==> src/rtl/counter_pkg.sv <==
// Shared state encodings and default widths for the counter arbiter slice.
// Constants only: no logic, no latency, no backpressure.
package counter_pkg;
  localparam int NUM_REQ_DEF   = 4;
  localparam int LEN_WIDTH_DEF = 4;
  localparam int ID_WIDTH_DEF  = 2;

  typedef enum logic [3:0] {
    ST_IDLE = 4'b0001,
    ST_RUN  = 4'b0010,
    ST_DONE = 4'b0100,
    ST_ERR  = 4'b1000
  } state_t;
endpackage

==> src/rtl/counter_arbiter_if.sv <==
// Requester and counter signals of the counter arbiter, grouped into one bundle.
// The slave side is the arbiter; the master side drives requests and the counter overflow.
interface counter_arbiter_if
  import counter_pkg::*;
#(
  parameter int NUM_REQ   = NUM_REQ_DEF,
  parameter int LEN_WIDTH = LEN_WIDTH_DEF,
  parameter int ID_WIDTH  = ID_WIDTH_DEF
) ();
  logic [NUM_REQ-1:0]           req;
  logic [NUM_REQ-1:0]           req_up;
  logic [NUM_REQ*LEN_WIDTH-1:0] req_len;
  logic [NUM_REQ-1:0]           gnt;
  logic                         done;
  logic [ID_WIDTH-1:0]          done_id;
  logic                         err;
  logic [ID_WIDTH-1:0]          err_id;
  logic                         cnt_act;
  logic                         cnt_up_dwn_n;
  logic                         cnt_rst_n;
  logic                         cnt_ovflw;

  modport slave (
    input  req, req_up, req_len, cnt_ovflw,
    output gnt, done, done_id, err, err_id, cnt_act, cnt_up_dwn_n, cnt_rst_n
  );

  modport master (
    output req, req_up, req_len, cnt_ovflw,
    input  gnt, done, done_id, err, err_id, cnt_act, cnt_up_dwn_n, cnt_rst_n
  );
endinterface

==> src/rtl/rr_arbiter.sv <==
// Combinational round-robin pick: first set req bit at or after ptr, wrapping to 0.
// Zero latency; no backpressure (pure function of req and ptr).
module rr_arbiter #(
  parameter int NUM_REQ  = 4,
  parameter int ID_WIDTH = 2
) (
  input  logic [NUM_REQ-1:0]  req,
  input  logic [ID_WIDTH-1:0] ptr,
  output logic [ID_WIDTH-1:0] win,
  output logic                any
);
  always_comb begin
    win = '0;
    any = 1'b0;
    // Upper segment [ptr..NUM_REQ-1] first, then the wrapped segment [0..ptr-1].
    for (int j = 0; j < NUM_REQ; j++) begin
      if (!any && req[j] && (ID_WIDTH'(j) >= ptr)) begin
        any = 1'b1;
        win = ID_WIDTH'(j);
      end
    end
    for (int j = 0; j < NUM_REQ; j++) begin
      if (!any && req[j] && (ID_WIDTH'(j) < ptr)) begin
        any = 1'b1;
        win = ID_WIDTH'(j);
      end
    end
  end
endmodule

==> src/rtl/counter_arbiter.sv <==
// Round-robin sharing of one up/down counter; grants a burst of N act cycles, then done or err.
// Registered outputs, grant one cycle after selection; requesters wait while another burst runs.
module counter_arbiter
  import counter_pkg::*;
#(
  parameter int NUM_REQ   = NUM_REQ_DEF,
  parameter int LEN_WIDTH = LEN_WIDTH_DEF,
  parameter int ID_WIDTH  = ID_WIDTH_DEF
) (
  input logic               clk,
  input logic               rst,
  counter_arbiter_if.slave  bus
);
  state_t               state, state_nx;
  logic [ID_WIDTH-1:0]  ptr, ptr_nx, win_id, win_id_nx;
  logic [LEN_WIDTH-1:0] remaining, remaining_nx;
  logic [NUM_REQ-1:0]   gnt_q, gnt_nx;
  logic                 done_q, done_nx, err_q, err_nx;
  logic [ID_WIDTH-1:0]  done_id_q, done_id_nx, err_id_q, err_id_nx;
  logic                 act_q, act_nx, dir_q, dir_nx, rstn_q, rstn_nx;

  logic [ID_WIDTH-1:0]  sel;
  logic                 sel_any;
  logic [LEN_WIDTH-1:0] sel_len;
  logic                 sel_up;
  logic [NUM_REQ-1:0]   sel_oh;

  rr_arbiter #(.NUM_REQ(NUM_REQ), .ID_WIDTH(ID_WIDTH)) u_rr (
    .req (bus.req),
    .ptr (ptr),
    .win (sel),
    .any (sel_any)
  );

  always_comb begin
    sel_len = '0;
    sel_up  = 1'b0;
    sel_oh  = '0;
    for (int j = 0; j < NUM_REQ; j++) begin
      if (ID_WIDTH'(j) == sel) begin
        sel_len   = bus.req_len[j*LEN_WIDTH +: LEN_WIDTH];
        sel_up    = bus.req_up[j];
        sel_oh[j] = 1'b1;
      end
    end
  end

  always_comb begin
    state_nx     = state;
    ptr_nx       = ptr;
    win_id_nx    = win_id;
    remaining_nx = remaining;
    gnt_nx       = gnt_q;
    done_nx      = 1'b0;
    done_id_nx   = done_id_q;
    err_nx       = 1'b0;
    err_id_nx    = err_id_q;
    act_nx       = act_q;
    dir_nx       = dir_q;
    rstn_nx      = 1'b1;
    case (state)
      ST_IDLE: begin
        if (bus.cnt_ovflw) begin
          // Counter still locked from an earlier burst: clear it before granting anyone.
          state_nx  = ST_ERR;
          err_nx    = 1'b1;
          err_id_nx = win_id;
          rstn_nx   = 1'b0;
        end else if (sel_any) begin
          win_id_nx = sel;
          ptr_nx    = (sel == ID_WIDTH'(NUM_REQ - 1)) ? '0 : sel + 1'b1;
          gnt_nx    = sel_oh;
          if (sel_len != '0) begin
            act_nx       = 1'b1;
            dir_nx       = sel_up;
            remaining_nx = sel_len;
            state_nx     = ST_RUN;
          end else begin
            // Zero-length burst: the single grant cycle is also the completion cycle.
            state_nx   = ST_DONE;
            done_nx    = 1'b1;
            done_id_nx = sel;
          end
        end
      end
      ST_RUN: begin
        if (bus.cnt_ovflw) begin
          state_nx  = ST_ERR;
          gnt_nx    = '0;
          act_nx    = 1'b0;
          err_nx    = 1'b1;
          err_id_nx = win_id;
          rstn_nx   = 1'b0;
        end else if (remaining == LEN_WIDTH'(1)) begin
          state_nx   = ST_DONE;
          gnt_nx     = '0;
          act_nx     = 1'b0;
          done_nx    = 1'b1;
          done_id_nx = win_id;
        end else begin
          remaining_nx = remaining - 1'b1;
        end
      end
      ST_DONE: begin
        gnt_nx = '0;
        act_nx = 1'b0;
        if (bus.cnt_ovflw) begin
          state_nx  = ST_ERR;
          err_nx    = 1'b1;
          err_id_nx = win_id;
          rstn_nx   = 1'b0;
        end else begin
          state_nx = ST_IDLE;
        end
      end
      ST_ERR: begin
        state_nx = ST_IDLE;
      end
      default: begin
        state_nx = ST_IDLE;
        gnt_nx   = '0;
        act_nx   = 1'b0;
      end
    endcase
  end

  always_ff @(posedge clk or posedge rst) begin
    if (rst) begin
      state     <= ST_IDLE;
      ptr       <= '0;
      win_id    <= '0;
      remaining <= '0;
      gnt_q     <= '0;
      done_q    <= 1'b0;
      done_id_q <= '0;
      err_q     <= 1'b0;
      err_id_q  <= '0;
      act_q     <= 1'b0;
      dir_q     <= 1'b0;
      rstn_q    <= 1'b0;
    end else begin
      state     <= state_nx;
      ptr       <= ptr_nx;
      win_id    <= win_id_nx;
      remaining <= remaining_nx;
      gnt_q     <= gnt_nx;
      done_q    <= done_nx;
      done_id_q <= done_id_nx;
      err_q     <= err_nx;
      err_id_q  <= err_id_nx;
      act_q     <= act_nx;
      dir_q     <= dir_nx;
      rstn_q    <= rstn_nx;
    end
  end

  assign bus.gnt          = gnt_q;
  assign bus.done         = done_q;
  assign bus.done_id      = done_id_q;
  assign bus.err          = err_q;
  assign bus.err_id       = err_id_q;
  assign bus.cnt_act      = act_q;
  assign bus.cnt_up_dwn_n = dir_q;
  assign bus.cnt_rst_n    = rstn_q;
endmodule

==> src/flat_wrapper.sv <==
// flat-port wrapper written by rule: the top's interface ports become plain ports
module counter_arbiter_flat import counter_pkg::*;
#(
  parameter int NUM_REQ   = NUM_REQ_DEF,
  parameter int LEN_WIDTH = LEN_WIDTH_DEF,
  parameter int ID_WIDTH  = ID_WIDTH_DEF
)
  (clk, rst, bus_req, bus_req_up, bus_req_len, bus_cnt_ovflw, bus_gnt, bus_done, bus_done_id, bus_err, bus_err_id, bus_cnt_act, bus_cnt_up_dwn_n, bus_cnt_rst_n);
  counter_arbiter_if #(.NUM_REQ(NUM_REQ), .LEN_WIDTH(LEN_WIDTH), .ID_WIDTH(ID_WIDTH)) bus_i ();
  input logic clk;
  input logic rst;
  input wire logic [$bits(bus_i.req)-1:0] bus_req;
  input wire logic [$bits(bus_i.req_up)-1:0] bus_req_up;
  input wire logic [$bits(bus_i.req_len)-1:0] bus_req_len;
  input wire logic [$bits(bus_i.cnt_ovflw)-1:0] bus_cnt_ovflw;
  output wire logic [$bits(bus_i.gnt)-1:0] bus_gnt;
  output wire logic [$bits(bus_i.done)-1:0] bus_done;
  output wire logic [$bits(bus_i.done_id)-1:0] bus_done_id;
  output wire logic [$bits(bus_i.err)-1:0] bus_err;
  output wire logic [$bits(bus_i.err_id)-1:0] bus_err_id;
  output wire logic [$bits(bus_i.cnt_act)-1:0] bus_cnt_act;
  output wire logic [$bits(bus_i.cnt_up_dwn_n)-1:0] bus_cnt_up_dwn_n;
  output wire logic [$bits(bus_i.cnt_rst_n)-1:0] bus_cnt_rst_n;
  assign bus_i.req = bus_req;
  assign bus_i.req_up = bus_req_up;
  assign bus_i.req_len = bus_req_len;
  assign bus_i.cnt_ovflw = bus_cnt_ovflw;
  assign bus_gnt = bus_i.gnt;
  assign bus_done = bus_i.done;
  assign bus_done_id = bus_i.done_id;
  assign bus_err = bus_i.err;
  assign bus_err_id = bus_i.err_id;
  assign bus_cnt_act = bus_i.cnt_act;
  assign bus_cnt_up_dwn_n = bus_i.cnt_up_dwn_n;
  assign bus_cnt_rst_n = bus_i.cnt_rst_n;
  counter_arbiter #(.NUM_REQ(NUM_REQ), .LEN_WIDTH(LEN_WIDTH), .ID_WIDTH(ID_WIDTH)) u_core (.clk(clk), .rst(rst), .bus(bus_i));
endmodule
==> config.mk <==
export PLATFORM = asap7
export DESIGN_NAME = counter_arbiter_flat
export DESIGN_NICKNAME = d
export VERILOG_FILES = /design/src/rtl/counter_pkg.sv /design/src/rtl/counter_arbiter_if.sv /design/src/rtl/rr_arbiter.sv /design/src/rtl/counter_arbiter.sv /design/src/flat_wrapper.sv
export SDC_FILE = /design/constraint.sdc
export NUM_CORES = 1
export LEC_CHECK = 0
export BUFFER_PORTS_ARGS = -buffer_cell BUFx4_ASAP7_75t_R
export CAP_MARGIN = 30
export CORE_MARGIN = 1
export CORE_UTILIZATION = 38
export CORNER = BC
export CTS_BUF_LIST = BUFx8_ASAP7_75t_R
export DETAILED_ROUTE_END_ITERATION = 10
export GPL_TIMING_DRIVEN = 0
export REMOVE_ABC_BUFFERS = 1
export SYNTH_ARGS = -nofsm -noshare
export SYNTH_HDL_FRONTEND = slang
export SYNTH_SLANG_ARGS = --single-unit
==> constraint.sdc <==
# times in ps, capacitances in fF
create_clock -name clk -period 310 [get_ports clk]
set_input_delay 46.5 -clock clk [delete_from_list [all_inputs] [get_ports clk]]
set_output_delay 46.5 -clock clk [all_outputs]
set_load 0.5 [all_outputs]
## Word-level counts from Yosys, hierarchy flattened

Cells that the tools add are included.

- Input bits: 27
- Register bits after elaboration: 25
- Output and inout bits: 13

- Add/subtract/negate cells: 2
- Bitwise operators: 2
- Mux-type cells: 66
- Equality and inequality tests: 18
- Reductions and logical operators: 30
- Magnitude comparators: 6

Operators with widths:

| operator | number |
|---|---|
| 4-bit 2-to-1 mux | 18 |
| 1-bit 2-to-1 mux | 30 |
| 4-bit one-hot mux with 3 select lines | 2 |
| 2-bit 2-to-1 mux | 11 |
| 1-bit logical AND | 12 |
| 6-bit AND reduction | 2 |
| 4-bit by 1-bit == test with 1-bit output (second input constant) | 2 |
| 2-bit != test (second input constant) | 4 |
| 4-bit one-hot mux with 2 select lines | 1 |
| 4-bit AND reduction | 2 |
| 1-bit zero test | 6 |
| 2-bit by 1-bit != test with 1-bit output (second input constant) | 3 |
| 3-bit by 2-bit != test with 1-bit output (second input constant) | 2 |
| 5-bit AND reduction | 1 |
| 2-bit == test (first input constant) | 2 |
| 4-bit by 2-bit == test with 1-bit output (second input constant) | 1 |
| 4-bit by 3-bit == test with 1-bit output (second input constant) | 1 |
| 4-bit == test (second input constant) | 1 |
| 1-bit by 2-bit >= comparator with 1-bit output (first input constant) | 2 |
| 1-bit by 2-bit < comparator with 1-bit output (first input constant) | 2 |
| 2-bit one-hot mux with 2 select lines | 1 |
| 2-bit AND reduction | 2 |
| 4-bit nonzero test | 1 |
| 4-bit by 1-bit subtractor with 4-bit output (second input constant) | 1 |
| other kinds (13) | 14 |

## Longest topological paths before layout

Gate-level depths: netlist of run 1.

- Depth in word-level cells: 36
- Mapped depth: 8
- Gate-level depth less buffers: 7

## Cells and area by module

Synthesis of run 1 repeated with hierarchy kept, for this count alone.

- Cells, all modules: 194
- Area total of the unflattened synthesis: 24.582 um^2

Modules (own cells, without submodules):

| module | cells an instance | area each (um^2) | instances |
|---|---|---|---|
| counter_arbiter | 179 | 23.255 | 1 |
| rr_arbiter | 15 | 1.327 | 1 |

## Worst setup path before layout of run 1

Ideal clock, no wire load.

- Path type: input port to flip-flop
- Start: input port bus_req[0]
- End: register u_core.remaining[2]
- Path slack: 72.7 ps
- Stages: 8
- Required time: 304.1 ps
- Arrival: 231.4 ps
- Setup time: 5.9 ps
- Buffers on the path: 1
- Cells stage by stage: BUFx6f -> AO21x1 -> AOI221x1 -> AND2x2 -> OR4x1 -> AO211x2 -> OR4x1 -> OA211x2

- Longest elaborated chain between the ends: 34
- Elaborated cells on any way between the ends: 47
- Classes of those cells: eq/ne: 5; mux: 21; reduce/logical: 21

Ends and longest elaborated chain:

| item | line | source |
|---|---|---|
| from (decl) | flat_wrapper.sv:12 | `input wire logic [$bits(bus_i.req)-1:0] bus_req;` |
| 1-bit logical AND | rr_arbiter.sv:17 | `if (!any && req[j] && (ID_WIDTH'(j) >= ptr)) begin` |
| 1-bit 2-to-1 mux | rr_arbiter.sv:17 |  |
| 1-bit zero test | rr_arbiter.sv:17 |  |
| 1-bit logical AND (2 in series) | rr_arbiter.sv:17 |  |
| 1-bit 2-to-1 mux | rr_arbiter.sv:17 |  |
| 1-bit zero test | rr_arbiter.sv:17 |  |
| 1-bit logical AND (2 in series) | rr_arbiter.sv:17 |  |
| 1-bit 2-to-1 mux | rr_arbiter.sv:17 |  |
| (+12 left out) | n/a |  |
| 1-bit logical AND (2 in series) | rr_arbiter.sv:23 | `if (!any && req[j] && (ID_WIDTH'(j) < ptr)) begin` |
| 2-bit 2-to-1 mux | rr_arbiter.sv:23 |  |
| 2-bit zero test | counter_arbiter.sv:40 | `if (ID_WIDTH'(j) == sel) begin` |
| 4-bit 2-to-1 mux (4 in series) | counter_arbiter.sv:40 |  |
| 4-bit 2-to-1 mux | counter_arbiter.sv:73 | `if (sel_len != '0) begin` |
| 4-bit 2-to-1 mux | counter_arbiter.sv:69 | `end else if (sel_any) begin` |
| 4-bit 2-to-1 mux | counter_arbiter.sv:63 | `if (bus.cnt_ovflw) begin` |
| 4-bit one-hot mux with 2 select lines | counter_arbiter.sv:61 | `case (state)` |
| to (signal assigned) | counter_arbiter.sv:145 | `remaining <= remaining_nx;` |
| to (decl) | counter_arbiter.sv:16 | `logic [LEN_WIDTH-1:0] remaining, remaining_nx;` |

Several ways; a longest one is shown, not always the timed one. The select of a mux whose other input is x is not followed.
A chain may end at the register's enable or synchronous reset.

## Final worst setup path of run 1

- Start: register u_core.ptr[1]
- End: register u_core.remaining[2]

- Longest elaborated chain between the ends: 35
- Elaborated cells on any way between the ends: 53
- Classes of those cells: order compare: 6; eq/ne: 5; mux: 21; reduce/logical: 21

Ends and longest elaborated chain:

| item | line | source |
|---|---|---|
| from (decl) | counter_arbiter.sv:15 | `logic [ID_WIDTH-1:0] ptr, ptr_nx, win_id, win_id_nx;` |
| from (signal assigned) | counter_arbiter.sv:143 | `ptr <= ptr_nx;` |
| 1-bit by 2-bit >= comparator with 1-bit output | rr_arbiter.sv:17 |  |
| 1-bit logical AND | rr_arbiter.sv:17 |  |
| 1-bit 2-to-1 mux | rr_arbiter.sv:17 |  |
| 1-bit zero test | rr_arbiter.sv:17 |  |
| 1-bit logical AND (2 in series) | rr_arbiter.sv:17 |  |
| 1-bit 2-to-1 mux | rr_arbiter.sv:17 |  |
| 1-bit zero test | rr_arbiter.sv:17 |  |
| 1-bit logical AND (2 in series) | rr_arbiter.sv:17 |  |
| (+13 left out) | n/a |  |
| 1-bit logical AND (2 in series) | rr_arbiter.sv:23 |  |
| 2-bit 2-to-1 mux | rr_arbiter.sv:23 |  |
| 2-bit zero test | counter_arbiter.sv:40 |  |
| 4-bit 2-to-1 mux (4 in series) | counter_arbiter.sv:40 |  |
| 4-bit 2-to-1 mux | counter_arbiter.sv:73 |  |
| 4-bit 2-to-1 mux | counter_arbiter.sv:69 |  |
| 4-bit 2-to-1 mux | counter_arbiter.sv:63 |  |
| 4-bit one-hot mux with 2 select lines | counter_arbiter.sv:61 |  |

Several ways; a longest one is shown, not always the timed one. The select of a mux whose other input is x is not followed.

==> impl_metrics.env, run 1 <==
export IMPL_p_clk_frac=0.104
export IMPL_core_area_sq_um=75.12
export IMPL_top_level_ports=40
export IMPL_p_switching_w=0.0003431
export IMPL_cp_max_fo=10
export IMPL_arrival_ps=301
export IMPL_seqCellArea_sq_um=9.477
export IMPL_via_per_inst=6.532
export IMPL_stdcell_count=344
export IMPL_synth_seq_cells=25
export IMPL_hold_path_class="input pin to flop"
export IMPL_io_buffers=39
export IMPL_setup_viol=0
export IMPL_skew_ps=1.704
export IMPL_power_leakage_nw=18.92
export IMPL_cts_setup_buffers=0
export IMPL_syn_inst=221
export IMPL_p_seq_frac=0.283
export IMPL_grt_use_total=0.06725
export IMPL_filler_cell_count=419
export IMPL_endpoint_kind="flop"
export IMPL_grt_pass1_wl_um=986
export IMPL_cts_root_buf="BUFx8"
export IMPL_ir_worst_vdd_v=0.003514
export IMPL_layout_commonest_cell="BUFx4"
export IMPL_ys_flop_type="DFFASRHQNx1"
export IMPL_syn_avg_cell_area_sq_um=0.1308
export IMPL_first_pass_iters=4
export IMPL_max_slew_margin=0.4969
export IMPL_clock_latency_ps=36
export IMPL_fin_crit_ps=269.4
export IMPL_cts_buffer_depth=2
export IMPL_final_hold_viol_count=0
export IMPL_worstMarginPinSlew_ps=161.0
export IMPL_wl_per_cell_um=1.770
export IMPL_gp_congestion=0.5458
export IMPL_nets=308
export IMPL_synth_top_area_share=0.3278
export IMPL_numCtsBuffers=3
export IMPL_cts_sinks=25
export IMPL_status="complete, no violations"
export IMPL_fin_hold_ws_ps=31.63
export IMPL_yosysWarnings=1
export IMPL_final_util=0.4730
export IMPL_grt_max_degree=26
export IMPL_route_detailed_drc=0
export IMPL_n_antenna_cell=0
export IMPL_cp_slowest_cell="DFFASRHQNx1"
export IMPL_routed_wirelength_um=609
export IMPL_initial_core_util=0.3849
export IMPL_layout_common_cells="39 x BUFx4, 34 x INVx1, 25 x DFFASRHQNx1, 25 x TIEHIx1, 18 x AND2x2"
export IMPL_cap_violations=0
export IMPL_worst_path_most_repeated_cell="OR4x1"
export IMPL_dr_first_iter_drc_count=60
export IMPL_async_reset_ff_frac=1.000
export IMPL_cts_hold_fix_buffers=0
export IMPL_grt_ovfl_total=0
export IMPL_ant_nets=0
export IMPL_path_cells="AO21x1 -> AOI221x1 -> AND2x2 -> OR4x1 -> AO211x2 -> OR4x1 -> OA211x2"
export IMPL_tritoncts="built"
export IMPL_dp_cells=340
export IMPL_internal_power_w=0.0005110
export IMPL_multi_input_area_sq_um=17.01
export IMPL_cp_required_ps=341
export IMPL_fin_tns_setup_ps=0
export IMPL_hpwl_um=484.6
export IMPL_grt_pass1_vias=2082
export IMPL_htreeDepth=1
export IMPL_synthToLayoutAreaGrowth_pct=22.90
export IMPL_synth_cell_area_sq_um=28.91
export IMPL_die_area_sq_um=115.0
export IMPL_drive_gt1_frac=0.4143
export IMPL_num_rows=32
export IMPL_start_kind="flop"
export IMPL_grt_setup_unrepaired="false"
export IMPL_cts_resized=0
export IMPL_maxSlewViolCount=0
export IMPL_synth_distinct_cells=33
export IMPL_clk_pin_slew_ps=15
export IMPL_cp_top_family="compound AO/OA/AOI/OAI gates"
export IMPL_power_density_nw_per_um2=24040
export IMPL_path_buf_inv=0
export IMPL_pwr_share_comb=0.613
export IMPL_critical_path_class="flop to flop"
export IMPL_synthTopCellsByArea="DFFASRHQNx1 33%, OA211x2 5.6%, AND2x2 5.4%"
export IMPL_switching_share=0.4017
export IMPL_cpPeakStageDelay_ps=66
export IMPL_dr_total_vias=2247
export IMPL_fmax_mhz=3711
export IMPL_yosysSeqAreaShare=0.3278
export IMPL_synth_largest_area_cell="DFFASRHQNx1"
export IMPL_min_period_over_period=0.8692
export IMPL_chipWidth_um=10.72
export IMPL_dieHeight_um=10.72
-- area by class of cell --
type | count | share of cell area
repair buffers | 39 | 0.1120
clock buffers | 3 | 0.01477
tie cells | 25 | 0.03078
inverters | 34 | 0.04185
multi-input cells | 153 | 0.4789
flip-flops and latches | 25 | 0.2667
well taps | 64 | 0.05252
clock inverters | 1 | 0.002462
-- cells by family after synthesis --
group,Yosys count,synth area share
AO/OA/AOI/OAI,68,0.3056
XOR/XNOR,5,0.02774
buffers and inverters,42,0.08220
flip-flops,25,0.3278
other,1,0.001513
AND/OR/NAND/NOR,80,0.2552
-- stage by stage --
stage,instance area [sq um],total power (W),worst slack [ps]
after floorplan,29.07,0.0006648,65.84
after global placement,34.92,0.0007655,42.98
after detailed placement,34.92,0.0007679,43.02
after CTS,35.53,0.0008567,43.21
after global routing,35.53,0.0008862,34.99
final,35.53,0.0008541,40.55
-- power groups by stage --
stage          sequential (W)  clock (W)  combinational (W)
2_1_floorplan        0.000236          0           0.000428
3_5_place_dp         0.000244          0           0.000523
4_1_cts              0.000242  0.0000900           0.000525
6_report             0.000242  0.0000887           0.000523
5_1_grt              0.000246  0.0000928           0.000547
3_3_place_gp         0.000244          0           0.000522
-- synth_stat cells, types with 2 or more instances --
library cell and n:
AND2x2 18, AND3x1 16, AND4x1 6, AO211x2 5, AO21x1 15, AO31x2 2, AOI211x1 2, AOI21x1 2
AOI221x1 3, BUFx2 3, BUFx6f 4, DFFASRHQNx1 25, INVx1 34, NAND2x1 12, NOR2x1 4, OA211x2 14
OA21x2 11, OA22x2 5, OAI21x1 4, OR2x2 6, OR3x1 7, OR4x1 5, OR4x2 5, XNOR2x2 3
XOR2x2 2
-- path summary, 6_finish.rpt --
| check | start | endpoint | slack [ps] | cells past startpoint |
|---|---|---|---|---|
| setup / recovery | u_core.ptr[1] | u_core.remaining[2] | 41 | 7 |
| hold / removal | bus_cnt_ovflw | u_core.state[3] | 32 | 2 |
| setup reg to reg | u_core.ptr[1] | u_core.remaining[2] | 41 | 7 |
| hold reg to reg | u_core.bus.cnt_act | u_core.bus.cnt_act | 40 | 1 |
| max in group asynchronous | rst | u_core.state[0] | 197 | 2 |
| min in group asynchronous | rst | u_core.remaining[0] | 55 | 2 |
-- routing by layer --
metal	wire, um	track usage
M4	48	0.01947
M5	15	0.01800
M3	288	0.1352
M6	0	0
M2	257	0.1552
M7	0	0
-- flip-flops by register name, summed over array words and instances, names as in the netlist --
signal	flops
u_core.bus.err	1
u_core.bus.cnt_up_dwn_n	1
u_core.bus.cnt_rst_n	1
u_core.ptr	2
u_core.bus.cnt_act	1
u_core.bus.gnt	4
u_core.bus.done	1
u_core.win_id	2
u_core.bus.done_id	2
u_core.state	4
u_core.bus.err_id	2
u_core.remaining	4
Note: power is estimated with default switching activity, not from simulation.
==> inputs of run 2 (changes only) <==
GPL_TIMING_DRIVEN = default   (was 0)
==> run 2 against run 1 <==
  * Count of clock-buffer cells in the layout unchanged
  * Sequential cell count did not move
  * Clock power is 3.5% lower
  * Highest routed layer unchanged
  * Die area stayed put
  * Fmax grew 2.6%
  * Global-route usage is 0.082 points higher
  * Wire length rose by 1.6%
  * Power down 0.13%
  * Utilization grew 0.078 points
  * Non-clock buffer count up 1
  * Sequential share of layout area about the same
  * Critical path type unchanged
==> impl_metrics.env, run 2 (synthesis gave the netlist of run 1 again) <==
export IMPL_status="complete, no violations"
export IMPL_numCtsBuffers=3
export IMPL_grt_pass1_wl_um=1002
export IMPL_worstMarginPinSlew_ps=162.6
export IMPL_grt_setup_unrepaired="false"
export IMPL_wl_m2_um=248
export IMPL_chipWidth_um=10.72
export IMPL_drive_gt1_frac=0.4164
export IMPL_wl_per_cell_um=1.794
export IMPL_path_buf_inv=1
export IMPL_n_antenna_cell=0
export IMPL_max_slew_margin=0.4919
export IMPL_min_period_over_period=0.8474
export IMPL_path_cells="INVx1 -> AND2x2 -> OA211x2 -> OR4x1 -> AOI211x1 -> AO211x2 -> AND3x1"
export IMPL_ir_worst_vdd_v=0.004451
export IMPL_arrival_ps=284
export IMPL_num_rows=32
export IMPL_synthToLayoutAreaGrowth_pct=23.10
export IMPL_endpoint_kind="flop"
export IMPL_cp_slowest_cell="DFFASRHQNx1"
export IMPL_htreeDepth=1
export IMPL_cp_max_fo=10
export IMPL_skew_ps=3.147
export IMPL_first_pass_iters=3
export IMPL_clock_latency_ps=36
export IMPL_cts_root_buf="BUFx8"
export IMPL_preCtsSetupSlack_ps=48.33
export IMPL_gp_congestion=0.5612
export IMPL_grt_pass1_vias=2077
export IMPL_hold_path_class="input pin to flop"
export IMPL_fmax_mhz=3807
export IMPL_routed_wirelength_um=619
export IMPL_filler_cell_count=402
export IMPL_layout_common_cells="39 x BUFx4, 34 x INVx1, 25 x DFFASRHQNx1, 25 x TIEHIx1, 18 x AND2x2"
export IMPL_cts_sinks=25
export IMPL_grt_ovfl_total=0
export IMPL_layout_setup_ws_ps=47.31
export IMPL_total_power_w=0.0008530
export IMPL_critical_path_class="flop to flop"
export IMPL_r2r_cells=7
export IMPL_power_leakage_nw=19.00
export IMPL_nets=309
export IMPL_initial_core_util=0.3849
export IMPL_hold_end="u_core.state[3]"
export IMPL_start_kind="flop"
export IMPL_fin_hold_ws_ps=29.13
export IMPL_hpwl_um=501.7
export IMPL_layout_commonest_cell="BUFx4"
export IMPL_dieHeight_um=10.72
export IMPL_cts_setup_buffers=0
export IMPL_routed_wl_m4_um=55
export IMPL_cts_hold_fix_buffers=0
export IMPL_setup_viol=0
export IMPL_ant_nets=0
export IMPL_cpPeakStageDelay_ps=66
export IMPL_dr_total_vias=2262
export IMPL_io_buffers=39
export IMPL_grt_max_degree=26
export IMPL_via_per_inst=6.557
export IMPL_core_area_sq_um=75.12
export IMPL_cp_top_family="compound AO/OA/AOI/OAI gates"
export IMPL_tritoncts="built"
export IMPL_dr_first_iter_drc_count=38
export IMPL_final_hold_viol_count=0
export IMPL_hp_start="bus_cnt_ovflw"
export IMPL_cap_violations=0
export IMPL_grt_use_total=0.06807
export IMPL_cp_required_ps=331
export IMPL_route_detailed_drc=0
export IMPL_hold_path_depth=2
export IMPL_maxSlewViolCount=0
export IMPL_fin_crit_ps=262.7
export IMPL_cts_buffer_depth=2
export IMPL_wl_m3_um=305
export IMPL_power_density_nw_per_um2=23970
export IMPL_r2r_start="u_core.ptr[1]"
export IMPL_top_level_ports=40
export IMPL_cts_resized=0
export IMPL_die_area_sq_um=115.0
export IMPL_fin_tns_setup_ps=0
export IMPL_clk_pin_slew_ps=16
export IMPL_r2r_end="u_core.remaining[1]"
export IMPL_reg2reg_slack_ps=47
run 2: cell type report:
cell class	count	area [sq um]	share of cell area
tie	25	1.094	0.03073
clock buffer	3	0.5249	0.01475
sequential	25	9.477	0.2663
clock inverter	1	0.05832	0.001639
tap	64	1.866	0.05244
inverter	34	1.487	0.04179
timing repair buffer	40	4.068	0.1143
multi-input combinational	153	17.01	0.4781
run 2: worst reg2reg max path, stage delays in order, from the launching register on:
cell	delay [ps]
DFFASRHQNx1	66
INVx1	27
AND2x2	25
OA211x2	23
OR4x1	32
AOI211x1	31
AO211x2	27
AND3x1	17
run 2: worst max-delay path by stage:
| stage | cells after the start | startpoint | to | slack [ps] |
|---|---|---|---|---|
| after floorplan | 7 | u_core.ptr[1] | u_core.remaining[2] | 66 |
| after global placement | 8 | bus_req[2] | u_core.remaining[2] | 50 |
| after detailed placement | 8 | bus_req[2] | u_core.remaining[1] | 48 |
| after CTS | 7 | u_core.ptr[1] | u_core.remaining[1] | 49 |
| after global routing | 7 | u_core.ptr[1] | u_core.remaining[1] | 40 |
| final | 7 | u_core.ptr[1] | u_core.remaining[1] | 47 |
run 2: metal layers:
layer  part of all wire  track usage
M2                 0.40       0.1561
M3                 0.49       0.1404
M4                0.089      0.01803
M5                0.018      0.01613
M6                    0            0
M7                    0            0
run 2: power by group:
group | switching (W) | internal, W | total, W | leakage, nW
clock network | 0.0000404 | 0.0000452 | 0.0000856 | 0.489
registers | 0.0000563 | 0.000185 | 0.000241 | 2.81
logic | 0.000244 | 0.000282 | 0.000526 | 15.7
total | 0.000341 | 0.000512 | 0.000853 | 19.0
run 2: stage by stage:
stage	utilization	instance area, sq um	cells
6_report	0.4738	35.59	345
5_1_grt	0.4738	35.59	345
4_1_cts	0.4738	35.59	345
3_5_place_dp	0.4660	35.01	341
3_3_place_gp	0.4660	35.01	341
2_1_floorplan	-	29.07	237
==> inputs of run 3 (changes only) <==
clock period = 250 ps   (was 310 ps; I/O delays follow)
==> run 3 against run 2 <==
  * Fmax increased by 8.1%
  * Power is 28% higher
  * Critical path depth did not move
  * Wire length is 0.81% higher
  * Sequential share of layout area is 0.72 points lower
  * Clock power increased by 27%
  * Register-to-register slack got worse by 40 ps
  * Cell count is 3.2% higher
  * Sequential power rose by 15%
  * Utilization rose by 1.3 points
  * Critical endpoint unchanged
==> impl_metrics.env, run 3 (synthesis gave the netlist of run 1 again) <==
export IMPL_drive_gt1_frac=0.4384
export IMPL_path_buf_inv=1
export IMPL_dr_total_vias=2265
export IMPL_use_m4=0.02200
export IMPL_cp_max_fo=6
export IMPL_cts_hold_fix_buffers=0
export IMPL_via_per_inst=6.362
export IMPL_endpoint_kind="flop"
export IMPL_power_leakage_nw=19.96
export IMPL_num_rows=32
export IMPL_cp_required_ps=272
export IMPL_cts_root_buf="BUFx8"
export IMPL_grt_pass1_vias=2116
export IMPL_setup_viol=0
export IMPL_htreeDepth=1
export IMPL_layout_common_cells="39 x BUFx4, 34 x INVx1, 25 x DFFASRHQNx1, 25 x TIEHIx1, 18 x AND2x2"
export IMPL_dr_first_iter_drc_count=20
export IMPL_grt_use_m3=0.1457
export IMPL_max_slew_margin=0.7859
export IMPL_gp_congestion=0.5382
export IMPL_filler_cell_count=402
export IMPL_min_period_over_period=0.9716
export IMPL_fin_crit_ps=242.9
export IMPL_grt_pass1_wl_um=1018
export IMPL_grt_ovfl_total=0
export IMPL_start_kind="flop"
export IMPL_dieHeight_um=10.72
export IMPL_synthToLayoutAreaGrowth_pct=26.53
export IMPL_fin_tns_setup_ps=0
export IMPL_worstMarginPinSlew_ps=68.51
export IMPL_final_hold_viol_count=0
export IMPL_grt_setup_unrepaired="false"
export IMPL_cap_violations=0
export IMPL_skew_ps=1.722
export IMPL_maxSlewViolCount=0
export IMPL_n_antenna_cell=0
export IMPL_first_pass_iters=3
export IMPL_cts_setup_buffers=0
export IMPL_status="complete, no violations"
export IMPL_grt_max_degree=16
export IMPL_arrival_ps=265
export IMPL_ant_nets=0
export IMPL_core_area_sq_um=75.12
export IMPL_hold_path_class="input pin to asynchronous set/reset pin"
export IMPL_cts_sinks=25
export IMPL_fmax_mhz=4117
export IMPL_critical_path_class="flop to flop"
export IMPL_fin_hold_ws_ps=19.89
export IMPL_wl_m2_um=243
export IMPL_route_detailed_drc=0
export IMPL_r2r_cells=7
export IMPL_clock_latency_ps=35
export IMPL_cts_buffer_depth=2
export IMPL_cpPeakStageDelay_ps=50
export IMPL_m2_usage=0.1520
export IMPL_path_cells="BUFx3 -> OA21x2 -> OA211x2 -> OR4x1 -> AOI211x1 -> AO211x2 -> AND3x1"
export IMPL_initial_core_util=0.3849
export IMPL_wl_m3_um=311
export IMPL_layout_commonest_cell="BUFx4"
export IMPL_die_area_sq_um=115.0
export IMPL_clk_pin_slew_ps=14
export IMPL_ir_worst_vdd_v=0.004744
export IMPL_hpwl_um=520.3
export IMPL_numCtsBuffers=3
export IMPL_power_density_nw_per_um2=29930
export IMPL_routed_wirelength_um=624
export IMPL_cp_depth=7
export IMPL_chipWidth_um=10.72
export IMPL_cp_slowest_cell="DFFASRHQNx1"
export IMPL_cts_resized=0
export IMPL_io_buffers=39
export IMPL_grt_use_total=0.06967
export IMPL_top_level_ports=40
export IMPL_tritoncts="built"
export IMPL_routed_wl_m4_um=53
export IMPL_cp_top_family="compound AO/OA/AOI/OAI gates"
export IMPL_grt_most_used_layer="M2"
export IMPL_wl_per_cell_um=1.753
export IMPL_nets=320
[run 3: path summary, 6_finish.rpt]
| check | from | to | slack [ps] |
|---|---|---|---|
| worst max-delay path | u_core.ptr[1] | u_core.remaining[1] | 7 |
| worst min-delay path | rst | u_core.bus.err_id[1] | 20 |
| worst max register to register | u_core.ptr[1] | u_core.remaining[1] | 7 |
| worst min register to register | u_core.bus.cnt_act | u_core.bus.cnt_act | 40 |
| max in group asynchronous | rst | u_core.state[1] | 179 |
| min in group clk | bus_cnt_ovflw | u_core.state[3] | 23 |
[run 3: area by class of cell]
class	instances	area, sq um	area share
clock inverters	1	0.08748	0.002391
repair buffers	51	5.030	0.1375
inverters	34	1.487	0.04065
well taps	64	1.866	0.05102
flip-flops and latches	25	9.477	0.2591
tie cells	25	1.094	0.02989
multi-input cells	153	17.01	0.4651
clock buffers	3	0.5249	0.01435
[run 3: stage by stage]
| stage | util | instances | instance area [sq um] | setup WS, ps | total power (W) |
|---|---|---|---|---|---|
| CTS | 0.4870 | 356 | 36.58 | 7.933 | 0.001098 |
| detailed placement | 0.4788 | 352 | 35.97 | 8.251 | 0.0009875 |
| global placement | 0.4788 | 352 | 35.97 | 10.68 | 0.0009872 |
| finish | 0.4870 | 356 | 36.58 | 7.098 | 0.001095 |
| floorplan | - | 237 | 29.07 | 5.843 | 0.0008243 |
| global route | 0.4870 | 356 | 36.58 | 0.04710 | 0.001135 |
[run 3: layer usage]
metal | share of wire | up-vias
M7 | 0 | -
M6 | 0 | 0
M5 | 0.026 | 0
M4 | 0.085 | 16
M3 | 0.50 | 111
M2 | 0.39 | 1234
M1 | - | 904
[run 3: power breakdown]
group          switching [W]  internal [W]  leakage [nW]
Combinational       0.000332      0.000375          16.6
Sequential         0.0000491      0.000229          2.81
Clock              0.0000520     0.0000572         0.522
